<file path="src/rtl/instruction_prefetch_unit_if.sv">
// Fetch-side bundle: ROM request/response, redirect input and the instruction stream to the core.
// master = prefetch unit, slave = ROM plus consumer side.
interface instruction_prefetch_unit_if #(
  parameter int unsigned XLEN        = 64,
  parameter int unsigned INSTR_WIDTH = 32
);
  logic                   mem_enable;
  logic [XLEN-1:0]        mem_address;
  logic [INSTR_WIDTH-1:0] mem_data;
  logic                   mem_busy;
  logic                   redirect;
  logic [XLEN-1:0]        redirect_address;
  logic [INSTR_WIDTH-1:0] instruction;
  logic [XLEN-1:0]        instruction_address;
  logic                   instruction_valid;
  logic                   instruction_ready;
  logic                   fifo_full;

  modport master (
    output mem_enable,
    output mem_address,
    input  mem_data,
    input  mem_busy,
    input  redirect,
    input  redirect_address,
    output instruction,
    output instruction_address,
    output instruction_valid,
    input  instruction_ready,
    output fifo_full
  );

  modport slave (
    input  mem_enable,
    input  mem_address,
    output mem_data,
    output mem_busy,
    output redirect,
    output redirect_address,
    input  instruction,
    input  instruction_address,
    input  instruction_valid,
    output instruction_ready,
    input  fifo_full
  );
endinterface

</file>
<file path="src/rtl/instruction_prefetch_unit.sv">
// Instruction prefetch front-end: issues one fetch at a time to a busy-handshaked ROM and
// buffers returned words with their PCs in a DEPTH-entry FIFO; redirect flushes everything.
module instruction_prefetch_unit #(
  parameter int unsigned     XLEN        = 64,
  parameter int unsigned     INSTR_WIDTH = 32,
  parameter int unsigned     DEPTH       = 4,
  parameter logic [XLEN-1:0] RESET_PC    = '0
) (
  input logic                         clock,
  input logic                         reset,
  instruction_prefetch_unit_if.master bus
);

  localparam int unsigned PtrW = (DEPTH > 1) ? $clog2(DEPTH) : 1;
  localparam logic [PtrW:0] DepthCnt = (PtrW + 1)'(DEPTH);

  typedef enum logic [1:0] {StIdle, StRequest, StWait, StDiscard} state_e;

  state_e                 state_q, state_d;
  logic [XLEN-1:0]        pc_q, pc_d;
  logic [PtrW:0]          count_q, count_d;
  logic [PtrW-1:0]        head_q, tail_q;
  logic                   req_q;
  logic [INSTR_WIDTH-1:0] data_mem [DEPTH];
  logic [XLEN-1:0]        addr_mem [DEPTH];
  logic                   resp, push, pop;

  always_comb begin
    // The cycle right after the request the ROM has not raised busy yet, so ignore it.
    resp = ((state_q == StWait) || (state_q == StDiscard)) && !req_q && !bus.mem_busy;
    push = (state_q == StWait) && resp && !bus.redirect;
    pop  = (count_q != '0) && bus.instruction_ready && !bus.redirect;

    state_d = state_q;
    unique case (state_q)
      StIdle:    if (!bus.redirect && (count_q < DepthCnt)) state_d = StRequest;
      StRequest: state_d = bus.redirect ? StDiscard : StWait;
      StWait: begin
        if (bus.redirect) state_d = StDiscard;
        else if (resp)    state_d = StIdle;
      end
      StDiscard: if (resp && !bus.redirect) state_d = StIdle;
      default:   state_d = StIdle;
    endcase

    pc_d = pc_q;
    if (bus.redirect) pc_d = bus.redirect_address & ~XLEN'(3);
    else if (push)    pc_d = pc_q + XLEN'(4);

    count_d = count_q;
    if (bus.redirect)       count_d = '0;
    else if (push && !pop)  count_d = count_q + 1'b1;
    else if (pop && !push)  count_d = count_q - 1'b1;
  end

  always_ff @(posedge clock) begin
    if (reset) begin
      state_q <= StIdle;
      pc_q    <= RESET_PC;
      count_q <= '0;
      head_q  <= '0;
      tail_q  <= '0;
      req_q   <= 1'b0;
      for (int i = 0; i < int'(DEPTH); i++) begin
        data_mem[i] <= '0;
        addr_mem[i] <= '0;
      end
    end else begin
      state_q <= state_d;
      pc_q    <= pc_d;
      count_q <= count_d;
      req_q   <= (state_q == StRequest);
      if (bus.redirect) begin
        head_q <= '0;
        tail_q <= '0;
      end else begin
        if (push) begin
          data_mem[tail_q] <= bus.mem_data;
          addr_mem[tail_q] <= pc_q;
          tail_q           <= tail_q + 1'b1;
        end
        if (pop) head_q <= head_q + 1'b1;
      end
    end
  end

  assign bus.mem_enable          = (state_q == StRequest);
  assign bus.mem_address         = pc_q;
  assign bus.instruction         = data_mem[head_q];
  assign bus.instruction_address = addr_mem[head_q];
  assign bus.instruction_valid   = (count_q != '0);
  assign bus.fifo_full           = (count_q == DepthCnt);

endmodule

</file>
<file path="src/flat_wrapper.sv">
// flat-port wrapper written by rule: the top's interface ports become plain ports
module instruction_prefetch_unit_flat 
#(
  parameter int unsigned     XLEN        = 64,
  parameter int unsigned     INSTR_WIDTH = 32,
  parameter int unsigned     DEPTH       = 4,
  parameter logic [XLEN-1:0] RESET_PC    = '0
)
  (clock, reset, bus_mem_enable, bus_mem_address, bus_mem_data, bus_mem_busy, bus_redirect, bus_redirect_address, bus_instruction, bus_instruction_address, bus_instruction_valid, bus_instruction_ready, bus_fifo_full);
  instruction_prefetch_unit_if #(.XLEN(XLEN), .INSTR_WIDTH(INSTR_WIDTH)) bus_i ();
  input logic clock;
  input logic reset;
  output wire logic [$bits(bus_i.mem_enable)-1:0] bus_mem_enable;
  output wire logic [$bits(bus_i.mem_address)-1:0] bus_mem_address;
  input wire logic [$bits(bus_i.mem_data)-1:0] bus_mem_data;
  input wire logic [$bits(bus_i.mem_busy)-1:0] bus_mem_busy;
  input wire logic [$bits(bus_i.redirect)-1:0] bus_redirect;
  input wire logic [$bits(bus_i.redirect_address)-1:0] bus_redirect_address;
  output wire logic [$bits(bus_i.instruction)-1:0] bus_instruction;
  output wire logic [$bits(bus_i.instruction_address)-1:0] bus_instruction_address;
  output wire logic [$bits(bus_i.instruction_valid)-1:0] bus_instruction_valid;
  input wire logic [$bits(bus_i.instruction_ready)-1:0] bus_instruction_ready;
  output wire logic [$bits(bus_i.fifo_full)-1:0] bus_fifo_full;
  assign bus_mem_enable = bus_i.mem_enable;
  assign bus_mem_address = bus_i.mem_address;
  assign bus_i.mem_data = bus_mem_data;
  assign bus_i.mem_busy = bus_mem_busy;
  assign bus_i.redirect = bus_redirect;
  assign bus_i.redirect_address = bus_redirect_address;
  assign bus_instruction = bus_i.instruction;
  assign bus_instruction_address = bus_i.instruction_address;
  assign bus_instruction_valid = bus_i.instruction_valid;
  assign bus_i.instruction_ready = bus_instruction_ready;
  assign bus_fifo_full = bus_i.fifo_full;
  instruction_prefetch_unit #(.XLEN(XLEN), .INSTR_WIDTH(INSTR_WIDTH), .DEPTH(DEPTH), .RESET_PC(RESET_PC)) u_core (.clock(clock), .reset(reset), .bus(bus_i));
endmodule
</file>
<file path="config.mk">
export PLATFORM = ihp-sg13g2
export DESIGN_NAME = instruction_prefetch_unit_flat
export DESIGN_NICKNAME = d
export VERILOG_FILES = /design/src/rtl/instruction_prefetch_unit_if.sv /design/src/rtl/instruction_prefetch_unit.sv /design/src/flat_wrapper.sv
export SDC_FILE = /design/constraint.sdc
export NUM_CORES = 1
export LEC_CHECK = 0
export ABC_AREA = 1
export BUFFER_PORTS_ARGS = -buffer_cell sg13g2_buf_4
export CAP_MARGIN = 25
export CORE_UTILIZATION = 58
export DETAILED_ROUTE_END_ITERATION = 8
export GPL_TIMING_DRIVEN = 1
export PLACE_DENSITY = 0.92
export SETUP_SLACK_MARGIN = 0.15
export SKIP_LAST_GASP = 1
export SLEW_MARGIN = 10
export SYNTH_ARGS = -nofsm -noshare
export SYNTH_HDL_FRONTEND = slang
export SYNTH_SLANG_ARGS = --single-unit
export TNS_END_PERCENT = 1
</file>
<file path="constraint.sdc">
create_clock -name clock -period 3.2 [get_ports clock]
set_clock_uncertainty 0.05 [all_clocks]
set_input_delay 0.32 -clock clock [delete_from_list [all_inputs] [get_ports clock]]
set_output_delay 0.32 -clock clock [all_outputs]
set_load 0.01 [all_outputs]
</file>
<file path="ihp-sg13g2_excerpts/config.mk">
# Some lines of ihp-sg13g2/config.mk
# The design's config.mk overrides what is set with ?=.
export DONT_USE_CELLS += \
sg13g2_lgcp_1 \
sg13g2_sighold \
sg13g2_slgcp_1 \
sg13g2_dfrbp_2
export CORE_MARGIN ?= 17.5
export PLACE_DENSITY ?= 0.65
export MIN_ROUTING_LAYER    ?= Metal2
export MAX_ROUTING_LAYER    ?= Metal5
</file>
<file path="ihp-sg13g2_excerpts/tech.lef">
# Some lines of ihp-sg13g2/lef/sg13g2_tech.lef
LAYER Metal1
  TYPE ROUTING ;
  DIRECTION HORIZONTAL ;
  PITCH 0.42 ;
  WIDTH 0.16 ;
END Metal1
LAYER Metal2
  TYPE ROUTING ;
  DIRECTION VERTICAL ;
  PITCH 0.48 ;
  WIDTH 0.20 ;
END Metal2
LAYER Metal3
  TYPE ROUTING ;
  DIRECTION HORIZONTAL ;
  PITCH 0.42 ;
  WIDTH 0.20 ;
END Metal3
LAYER Metal4
  TYPE ROUTING ;
  DIRECTION VERTICAL ;
  PITCH 0.48 ;
  WIDTH 0.20 ;
END Metal4
LAYER Metal5
  TYPE ROUTING ;
  DIRECTION HORIZONTAL ;
  PITCH 0.42 ;
  WIDTH 0.20 ;
END Metal5
# Some lines of ihp-sg13g2/lef/sg13g2_stdcell.lef
SITE CoreSite
  CLASS CORE ;
  SIZE 0.48 BY 3.78 ;
END CoreSite
</file>
<file path="ihp-sg13g2_excerpts/setRC.tcl">
# Some lines of ihp-sg13g2/setRC.tcl
# kohm/um and pF/um, for estimates until the routed wires are extracted.
set_layer_rc -layer Metal2 -resistance 2.53519E-03 -capacitance 1.69121E-04
set_layer_rc -layer Metal3 -resistance 1.54329E-03 -capacitance 1.82832E-04
set_layer_rc -layer Metal4 -resistance 6.31424E-04 -capacitance 1.66454E-04
set_layer_rc -layer Metal5 -resistance 6.84051E-04 -capacitance 8.57431E-05
set_wire_rc -signal -resistance 2.07259E-03 -capacitance 1.73072E-04
set_wire_rc -clock -resistance 2.48603E-03 -capacitance 1.44812E-04
</file>
<file path="ihp-sg13g2_excerpts/cells.lib">
/* Excerpt of the cell library that the flow read, with its values unchanged. Cells: for some kinds
   of gate, the type with the most instances after synthesis (run 1). Some cells of the worst setup
   path after synthesis (run 1) are included. Delay tables are given for some arcs of that path, cut
   to the rows and columns near its slews and loads. Everything else is left out. */
/* ihp-sg13g2/lib/sg13g2_stdcell_typ_1p20V_25C.lib */
library (sg13g2_stdcell_typ_1p20V_25C) {
  delay_model : table_lookup;
  capacitive_load_unit (1,pf);
  leakage_power_unit : "1pW";
  time_unit : "1ns";
  voltage_unit : "1V";
  input_threshold_pct_fall : 50;
  input_threshold_pct_rise : 50;
  nom_temperature : 25;
  nom_voltage : 1.2;
  output_threshold_pct_fall : 50;
  output_threshold_pct_rise : 50;
  slew_lower_threshold_pct_fall : 20;
  slew_lower_threshold_pct_rise : 20;
  slew_upper_threshold_pct_fall : 80;
  slew_upper_threshold_pct_rise : 80;
  operating_conditions (sg13g2_stdcell_typ_1p20V_25C) {
    process : 1;
    temperature : 25;
    voltage : 1.2;
  }
  lu_table_template (TIMING_DELAY_7x7ds1) {
    variable_1 : input_net_transition;
    variable_2 : total_output_net_capacitance;
  }
  cell (sg13g2_a21oi_1) {
    area : 9.072;
    cell_leakage_power : 114.477;
    pin (Y) {
      direction : "output";
      function : "!((A1*A2)+B1)";
    }
    pin (A1) {
      direction : "input";
      capacitance : 0.00301392;
    }
    pin (A2) {
      direction : "input";
      capacitance : 0.00304949;
    }
    pin (B1) {
      direction : "input";
      capacitance : 0.00287829;
    }
  }
  cell (sg13g2_buf_1) {
    area : 7.2576;
    cell_leakage_power : 110.317;
    pin (X) {
      direction : "output";
      function : "A";
    }
    pin (A) {
      direction : "input";
      capacitance : 0.00226339;
    }
  }
  cell (sg13g2_buf_8) {
    area : 23.5872;
    pin (X) {
      direction : "output";
      function : "A";
      timing () {
        related_pin : "A";
        timing_sense : positive_unate;
        timing_type : combinational;
        cell_rise (TIMING_DELAY_7x7ds1) {
          index_1 ("0.0186, 0.0966");
          index_2 ("0.001, 0.1872, 0.312");
          values ( \
            "0.0558704, 0.128711, 0.172578", \
            "0.0936785, 0.167695, 0.211413" \
          );
        }
      }
    }
    pin (A) {
      direction : "input";
      capacitance : 0.00856578;
    }
  }
  cell (sg13g2_dfrbpq_1) {
    area : 48.9888;
    cell_leakage_power : 510.516;
    pin (Q) {
      direction : "output";
      function : "IQ";
      timing () {
        related_pin : "CLK";
        timing_sense : non_unate;
        timing_type : rising_edge;
        cell_rise (TIMING_DELAY_7x7ds1) {
          index_1 ("0.0186, 0.0966");
          index_2 ("0.001, 0.0234");
          values ( \
            "0.156312, 0.221556", \
            "0.193883, 0.259702" \
          );
        }
      }
    }
    pin (CLK) {
      direction : "input";
      capacitance : 0.00276968;
    }
    pin (D) {
      direction : "input";
      capacitance : 0.00141962;
    }
    pin (RESET_B) {
      direction : "input";
      capacitance : 0.00508666;
    }
    ff (IQ,IQN) {
      clear : "RESET_B'";
      clocked_on : "CLK";
      next_state : "D";
    }
  }
  cell (sg13g2_nand2_1) {
    area : 7.2576;
    cell_leakage_power : 81.2456;
    pin (Y) {
      direction : "output";
      function : "!(A*B)";
      timing () {
        related_pin : "A";
        timing_sense : negative_unate;
        timing_type : combinational;
        cell_fall (TIMING_DELAY_7x7ds1) {
          index_1 ("0.0186, 0.0966, 0.174");
          index_2 ("0.001, 0.0234");
          values ( \
            "0.0301493, 0.124142", \
            "0.0529312, 0.165599", \
            "0.0657727, 0.201198" \
          );
        }
      }
    }
    pin (A) {
      direction : "input";
      capacitance : 0.00288593;
    }
    pin (B) {
      direction : "input";
      capacitance : 0.00297812;
    }
  }
  cell (sg13g2_nor3_1) {
    area : 9.072;
    pin (Y) {
      direction : "output";
      function : "!(A+B+C)";
      timing () {
        related_pin : "C";
        timing_sense : negative_unate;
        timing_type : combinational;
        cell_rise (TIMING_DELAY_7x7ds1) {
          index_1 ("0.0186, 0.0966");
          index_2 ("0.001, 0.0234");
          values ( \
            "0.05497, 0.255903", \
            "0.079928, 0.28532" \
          );
        }
      }
    }
    pin (A) {
      direction : "input";
      capacitance : 0.00301098;
    }
    pin (B) {
      direction : "input";
      capacitance : 0.00302226;
    }
    pin (C) {
      direction : "input";
      capacitance : 0.00289876;
    }
  }
  cell (sg13g2_o21ai_1) {
    area : 9.072;
    cell_leakage_power : 126.64;
    pin (Y) {
      direction : "output";
      function : "!((A1+A2)*B1)";
    }
    pin (A1) {
      direction : "input";
      capacitance : 0.00337155;
    }
    pin (A2) {
      direction : "input";
      capacitance : 0.0033406;
    }
    pin (B1) {
      direction : "input";
      capacitance : 0.00320963;
    }
  }
  cell (sg13g2_xnor2_1) {
    area : 14.5152;
    pin (Y) {
      direction : "output";
      function : "!(A^B)";
      timing () {
        related_pin : "B";
        timing_sense : non_unate;
        timing_type : combinational;
        cell_rise (TIMING_DELAY_7x7ds1) {
          index_1 ("0.0186, 0.0966");
          index_2 ("0.001, 0.0234");
          values ( \
            "0.04714, 0.18021", \
            "0.0754391, 0.216223" \
          );
        }
      }
    }
    pin (A) {
      direction : "input";
      capacitance : 0.00562179;
    }
    pin (B) {
      direction : "input";
      capacitance : 0.00508831;
    }
  }
}
</file>
Use of the excerpt's cells after synthesis (run 1)
{ "synth_cells_by_type": {"columns": ["lib_cell", "n", "area_um2"], "rows": [
  ["nand2_1", 648, 4702.9],
  ["dfrbpq_1", 450, 22045.0],
  ["o21ai_1", 434, 3937.2],
  ["a21oi_1", 239, 2168.2],
  ["buf_1", 209, 1516.8],
  ["nor3_1", 29, 263.1],
  ["xnor2_1", 22, 319.3],
  ["buf_8", 1, 23.6],
  ["types not in the excerpt (26)", 424, 3873.4],
  ["all cells", 2456, 38849.6]
]} }

Worst setup path after synthesis (run 1), arc by arc
OpenSTA, ideal clock, no wires.
{ "synth_path_start": {"path_type": "reg2reg", "launch_clk_at_ns": 0.0000} }
{ "synth_path_arcs": {"columns": ["lib_cell", "arc", "edge_in_out", "input_slew_ns", "fanout", "load_pF", "arc_delay_ns"], "rows": [
  ["dfrbpq_1", "CLK->Q", "rise->rise", 0.0000, 2, 0.0187, 0.1988],
  ["buf_8", "A->X", "rise->rise", 0.0851, 4, 0.0150, 0.0937],
  ["nand2_2", "B->Y", "rise->fall", 0.0242, 3, 0.0133, 0.0623],
  ["nor3_2", "C->Y", "fall->rise", 0.0637, 4, 0.0124, 0.1122],
  ["nand4_1", "A->Y", "rise->fall", 0.1184, 3, 0.0110, 0.1736],
  ["nor3_2", "C->Y", "fall->rise", 0.1650, 4, 0.0138, 0.1457],
  ["nand4_1", "A->Y", "rise->fall", 0.1398, 1, 0.0026, 0.1072],
  ["buf_2", "A->X", "fall->fall", 0.0856, 5, 0.0174, 0.1147],
  ["nor3_2", "C->Y", "fall->rise", 0.0413, 2, 0.0058, 0.0751],
  ["nand3_1", "A->Y", "rise->fall", 0.0762, 1, 0.0036, 0.0792],
  ["buf_4", "A->X", "fall->fall", 0.0637, 6, 0.0199, 0.0973],
  ["nor3_1", "C->Y", "fall->rise", 0.0316, 1, 0.0029, 0.0764],
  ["nand3_1", "A->Y", "rise->fall", 0.0829, 1, 0.0054, 0.0936],
  ["nor3_2", "C->Y", "fall->rise", 0.0787, 3, 0.0109, 0.1098],
  ["nand4_1", "A->Y", "rise->fall", 0.1113, 1, 0.0026, 0.1001],
  ["buf_2", "A->X", "fall->fall", 0.0808, 4, 0.0161, 0.1106],
  ["nor3_2", "C->Y", "fall->rise", 0.0393, 4, 0.0139, 0.1112],
  ["nand2_1", "A->Y", "rise->fall", 0.1248, 1, 0.0051, 0.0796],
  ["xnor2_1", "B->Y", "fall->rise", 0.0595, 1, 0.0029, 0.0738],
  ["nand2_1", "A->Y", "rise->fall", 0.0612, 1, 0.0030, 0.0521],
  ["a21oi_1", "A1->Y", "fall->rise", 0.0432, 1, 0.0014, 0.0575]
]} }
{ "synth_path_end": {"arrival_ns": 2.1244, "required_ns": 3.0238, "path_slack_ns": 0.8994} }

==> results of run 1 <==
how the worst max path moves through the flow:
stage               slack, ns                    endpoint  cells after the start
floorplan                0.90  u_core.bus.mem_address[63]                     20
global placement         0.28  u_core.bus.mem_address[61]                     17
detailed placement       0.19  u_core.bus.mem_address[61]                     17
CTS                      0.15  u_core.bus.mem_address[61]                     17
global route             0.04  u_core.bus.mem_address[61]                     19
finish                   0.24  u_core.bus.mem_address[61]                     19
cell type report:
| type | instances | area share, % |
|---|---|---|
| clock buffers | 82 | 7.38 |
| inverters | 142 | 1.59 |
| multi-input cells | 1645 | 28.7 |
| flip-flops and latches | 450 | 44.0 |
| tie cells | 454 | 6.58 |
| repair buffers | 543 | 11.7 |
worst reg2reg max path, stage by stage (launching register included):
cell and delay, ns:
dfrbpq_2 0.19, nand2_2 0.07, nor3_2 0.17, nand4_1 0.26, nor3_2 0.17, nand4_1 0.14, buf_2 0.12, nor3_2 0.15
nand3_1 0.16, nor3_2 0.12, nand3_1 0.12, nor3_2 0.20, nand4_1 0.23, buf_4 0.14, nor3_2 0.15, nand2_1 0.09
nand2_1 0.05, nand3_1 0.15, nand2_1 0.06, a21oi_1 0.06
timing repair:
| item | 4_1_cts | 5_1_grt |
|---|---|---|
| setup endpoints to repair | 0 | 16 |
| endpoints found under the hold margin | 0 | 0 |
| gates resized for setup | 0 | 8 |
| setup buffers | 0 | 24 |
routing by layer:
layer	vias to the layer above	wire (um)	track usage, %
Metal5	-	250	0.0321
Metal4	20	8810	1.20
Metal3	1342	39500	20.7
Metal2	9846	50100	37.8
Metal1	9922	-	-
layout by cell type, fill, tap and decap left out, types with 2 or more instances in the layout:
| cell | instances |
|---|---|
| nor2_1 | 33 |
| xnor2_1 | 22 |
| buf_2 | 9 |
| dfrbpq_2 | 3 |
| nand2_2 | 5 |
| nand2b_2 | 2 |
| nor3_2 | 10 |
| nor2_2 | 5 |
| a21oi_1 | 239 |
| inv_1 | 135 |
| o21ai_1 | 434 |
| nand2b_1 | 5 |
| tiehi | 450 |
| buf_16 | 81 |
| buf_4 | 260 |
| tielo | 4 |
| inv_2 | 4 |
| a21o_1 | 12 |
| nand3b_1 | 2 |
| a221oi_1 | 33 |
| a21oi_2 | 2 |
| nand3_1 | 38 |
| dfrbpq_1 | 447 |
| nor2b_1 | 2 |
| a22oi_1 | 105 |
| buf_1 | 274 |
| inv_4 | 3 |
| nand4_1 | 10 |
| nor4_1 | 6 |
| nor3_1 | 28 |
| nand2_1 | 648 |
registers in the layout (all words and copies together) (netlist names), named ones only:
signal	count
u_core.tail_q	2
u_core.head_q	2
u_core.req_q	1
u_core.count_q	3
u_core.bus.mem_address	62
u_core.state_q	2
u_core.addr_mem	248
u_core.data_mem	128
power groups by stage:
stage | combinational [mW] | sequential (mW) | clock [mW]
after floorplan | 0.313 | 7.82 | 0
after global placement | 0.589 | 7.84 | 0
after detailed placement | 0.603 | 7.84 | 0
after CTS | 0.612 | 7.78 | 5.47
after global routing | 0.697 | 7.79 | 5.68
final | 0.640 | 7.78 | 5.49
kinds of logic (layout without fill, tap and decap cells):
logic type             Yosys count  count (layout)  synth area share [%]
AO/OA/AOI/OAI                  825             825                  20.3
buffers and inverters          359             767                  6.20
flip-flops                     450             450                  56.7
XOR/XNOR                        23              23                 0.859
other                            2             454                0.0374
AND/OR/NAND/NOR                797             797                  15.8
==> reports/metrics.yaml, run 1 <==
detailed_routing:
  ant_nets: 0
  drtIter0Drc: 2154
  first_pass_iters: 5
  drc: 0
  route.vias.total: 21100
  viasPerCell: 6.37
  wl_um: 98700
  avgRoutedWirePerCell_um: 29.8
worst_setup_path:
  worst_setup_path_end_kind: "register"
  rr_endpoint: "u_core.bus.mem_address[61]"
  worstPathMaxFanout: 4
  cp_common_cell: "nor3_2"
  r2r_slack_ns: 0.24
  startpoint: "u_core.bus.mem_address[2]"
  startpoint_type: "register"
  cp_slowest_stage_delay_ns: 0.26
  critPathSlowestCell: "nand4_1"
  path_class: "reg2reg"
  cp.arrival_ns: 3.18
  reg2reg_depth: 19
  critPathTopFamily: "simple AND/OR/NAND/NOR gates"
  cp_num_buf_inv: 2
  reg2reg_from: "u_core.bus.mem_address[2]"
  critPathRequiredTime_ns: 3.42
  path_cells: "nand2_2 > nor3_2 > nand4_1 > nor3_2 > nand4_1 > buf_2 > nor3_2 > nand3_1 > nor3_2 > nand3_1 > nor3_2 > nand4_1 > buf_4 > nor3_2 > nand2_1 > nand2_1 > nand3_1 > nand2_1 > a21oi_1"
yosys:
  avgSynthCellArea_um2: 15.8
  synth_area_um2: 38900
  yosysWarnings: 1
  yosys.area.top_type: "dfrbpq_1"
  yosys.area.top_type_share_pct: 56.7
  ys_ff_latch: 450
  synth.most_common_cell: "nand2_1"
  netlist_instances: 2456
  synth-seq-area-share_pct: 56.7
  ys.flop_type: "dfrbpq_1"
  yosysUniqueCellTypes: 34
  synthTopCellsByArea: "dfrbpq_1, nand2_1, o21ai_1"
  synthTopCellsByCount: "nand2_1, dfrbpq_1, o21ai_1"
power:
  leakagePower_nw: 1410
  power.net_switching_mw: 2.27
  combPwrFrac_pct: 4.6
  vdd_drop_max_mv: 4.13
  swShare_pct: 16.3
  fin_total_pwr_mw: 13.9
  clkPwrFrac_pct: 39.4
  intPower_mw: 11.6
  seqPwrFrac_pct: 55.9
  powerDensity_nw_per_um2: 278
timing:
  finalSetupTns_ns: 0
  whs_ns: 0.0833
  worst_pin_slew_ns: 0.664
  finalSetupViolCount: 0
  finalHoldViolations: 0
  slew_viol_final: 0
  period_share_pct: 92.5
  fmaxAchievable_ghz: 0.338
  layout_setup_ws_ns: 0.240
  rsz0062_at_grt: "no"
  relSlewSlack_pct: 73.5
  fin_crit_ns: 2.96
  drv_fanout: 1
placement:
  place_area_um2: 46200
  place_congestion: 0.564
  dp_hpwl_um: 73300
  portBuffers: 257
  pre_cts_slack_ns: 0.188
  dp_cells: 3210
global_routing:
  overflow: 0
  grt_max_degree: 17
  grt_pass1_vias: 20200
  antenna_found_initial: 0
  grt_usage_pct: 14.5
  grt_pass1_wl_um: 148000
final_layout:
  final_area_um2: 50100
  fin_util_pct: 75.4
  nets: 3411
  area_growth_pct: 28.9
  diodes: 0
  multi_input_area_um2: 14400
  drive_gt1_share_pct: 11.6
  regArea_um2: 22100
  nFillCells: 2610
  fin_cells: 3316
die:
  fp-row-count: 68
  taps: 0
  die_h_um: 294
  die_width_um: 294
  core_um2: 66400
  initial_core_util_pct: 58.5
  dieArea_um2: 86300
  num_io_pins: 264
clock_tree:
  cts_tree: "done"
  htreeDepth: 4
  cts_sinks: 450
  cts-root-buf: "buf_8"
  clk_latency_ns: 0.40
  cts.path.max_buffers: 3
  numCtsBuffers: 74
  cts_hold_buf: 0
  clkSlewWorstSetupHoldPaths_ns: 0.02
min_path:
  hold_depth: 3
  worstHoldEndpoint: "u_core.bus.mem_address[2]"
  worstHoldPathType: "in2reg"
  min_from: "bus_redirect_address[2]"
outcome:
  outcome: "finished with violations"
  violations: "fanout limit"
job:
  maxCapViolations: 0
Power figures use the tool's default switching activity.
==> run 2: changes to the inputs <==
Settings changed: CELL_PAD_IN_SITES_DETAIL_PLACEMENT set to 1, CELL_PAD_IN_SITES_GLOBAL_PLACEMENT set to 1, CORE_UTILIZATION 58 to 46, PLACE_DENSITY 0.92 to 0.91.
==> run 2 against run 1 <==
- the flow finishes with violations (fanout limit, setup timing)
- critical endpoint is now u_core.bus.mem_address[5]
- final cell count increased by 1.2%
- first-iteration DRC count decreased by 33%
- maximum frequency decreased by 20%
- worst hold slack improved by 0.083 ns
- global-route usage decreased by 1.1 points
- combinational power increased by 4.7%
- final area increased by 0.64%
- register-to-register slack got worse by 0.73 ns
- wire length increased by 15%
- clock-buffer cell count unchanged
- utilization decreased by 15 points
- sequential power about the same
==> reports/metrics.yaml, run 2 (synthesis results as in run 1) <==
worst_setup_path:
  startpoint: "u_core.bus.mem_address[2]"
  cp.arrival_ns: 3.81
  critPathRequiredTime_ns: 3.32
  critPathTopFamily: "buffers and inverters"
  worstPathMaxFanout: 3
  path_class: "reg2reg"
  r2r_slack_ns: -0.49
  path_depth: 38
  startpoint_type: "register"
  cp_num_buf_inv: 34
  reg2reg_from: "u_core.bus.mem_address[2]"
  reg2reg_depth: 38
  cp_slowest_stage_delay_ns: 0.19
  cp_common_cell: "buf_1"
  critPathSlowestCell: "dfrbpq_2"
  worst_setup_path_end_kind: "register"
min_path:
  hold_depth: 3
  worstHoldPathType: "in2reg"
  min_from: "bus_redirect_address[6]"
final_layout:
  mostFrequentLayoutCells: "nand2_1, tiehi, dfrbpq_1"
  drive_gt1_share_pct: 11.6
  final_common_cell: "nand2_1"
  fin_util_pct: 60.5
  fin_cells: 3355
  diodes: 0
  area_growth_pct: 29.7
  largest_register_ffs: 248
  regMostFlops: "u_core.addr_mem"
  multi_input_area_um2: 14400
  nets: 3450
  regArea_um2: 22100
  nFillCells: 5549
timing:
  layout_setup_ws_ns: -0.490
  period_share_pct: 115
  rsz0062_at_grt: "yes"
  fin_crit_ns: 3.69
  worst_pin_slew_ns: 0.604
  finalHoldViolations: 0
  whs_ns: 0.166
  slew_viol_final: 0
  finalSetupViolCount: 2
  fmaxAchievable_ghz: 0.271
  relSlewSlack_pct: 75.9
  drv_fanout: 1
detailed_routing:
  avgRoutedWirePerCell_um: 33.7
  first_pass_iters: 5
  viasPerCell: 6.25
  ant_nets: 0
  route.vias.total: 21000
  drtIter0Drc: 1433
  drc: 0
  wl_um: 113000
placement:
  pre_cts_slack_ns: 0.122
  place_congestion: 0.566
  dp_cells: 3220
  dp_hpwl_um: 82600
  portBuffers: 257
global_routing:
  grt_util_metal3_pct: 19.2
  overflow: 0
  grt_pass1_wl_um: 166000
  use_metal2_pct: 35.7
  grt_usage_pct: 13.4
  metal4_usage_pct: 0.453
  busiest_layer: "Metal2"
  antenna_found_initial: 0
  grt_max_degree: 17
  grt_pass1_vias: 21200
clock_tree:
  cts-root-buf: "buf_16"
  clkSlewWorstSetupHoldPaths_ns: 0.02
  cts_tree: "done"
  cts_sinks: 450
  cts.path.max_buffers: 3
  htreeDepth: 4
  cts_hold_buf: 0
  numCtsBuffers: 74
  clk_latency_ns: 0.32
job:
  maxCapViolations: 0
power:
  leakagePower_nw: 2000
  fin_total_pwr_mw: 14.0
  powerDensity_nw_per_um2: 277
  vdd_drop_max_mv: 6.22
outcome:
  violations: "fanout limit, setup timing"
  outcome: "finished with violations"
die:
  die_width_um: 326
  dieArea_um2: 106000
  taps: 0
  die_h_um: 326
  fp-row-count: 76
  core_um2: 83300
  num_io_pins: 264
  initial_core_util_pct: 46.6
## run 2: changes by cell type in the layout (fill, tap and decap cells not counted)
cell	change
buf_8	-1
buf_4	+2
dfrbpq_2	+1
buf_2	-1
buf_16	+1
buf_1	+38
dfrbpq_1	-1
## run 2: timing repair
action | 4_1_cts | 5_1_grt
gates resized for setup | 0 | 9
setup endpoints to repair | 4 | 18
setup buffers | 1 | 52
cloned | 0 | 0
pin swaps | 1 | 12
## run 2: metrics by stage
stage	area, um^2	TNS [ns]
floorplan	42100	0
global placement	46300	0
detailed placement	46300	0
CTS	50000	0
global route	50400	-2.30
finish	50400	-0.979
## run 2: area by class of cell
type                       count  share of cell area, %
tie                          454                   6.54
multi-input combinational   1645                   28.6
clock buffer                  82                   7.38
timing repair buffer         582                   12.2
inverter                     142                   1.58
sequential                   450                   43.8
## run 2: worst paths after layout
kind | end
setup reg to reg | u_core.bus.mem_address[5]
hold / removal | u_core.bus.mem_address[6]
setup / recovery | u_core.bus.mem_address[5]
hold reg to reg | u_core.addr_mem[0][10]
## run 2: routing by layer
| metal | wire length (um) | share of wire, % |
|---|---|---|
| Metal2 | 61800 | 55 |
| Metal3 | 45300 | 40 |
| Metal4 | 5920 | 5.2 |
| Metal5 | 140 | 0.12 |
## run 2: worst min-delay path, cell delays in order
cell and delay (ns):
buf_4 0.06, nand2_1 0.04, a221oi_1 0.07
## run 2: where the power goes
part | switching, mW | internal [mW] | total [mW]
Sequential | 0.0571 | 7.72 | 7.78
Clock | 1.81 | 3.72 | 5.53
Combinational | 0.448 | 0.221 | 0.670
Total | 2.32 | 11.7 | 14.0
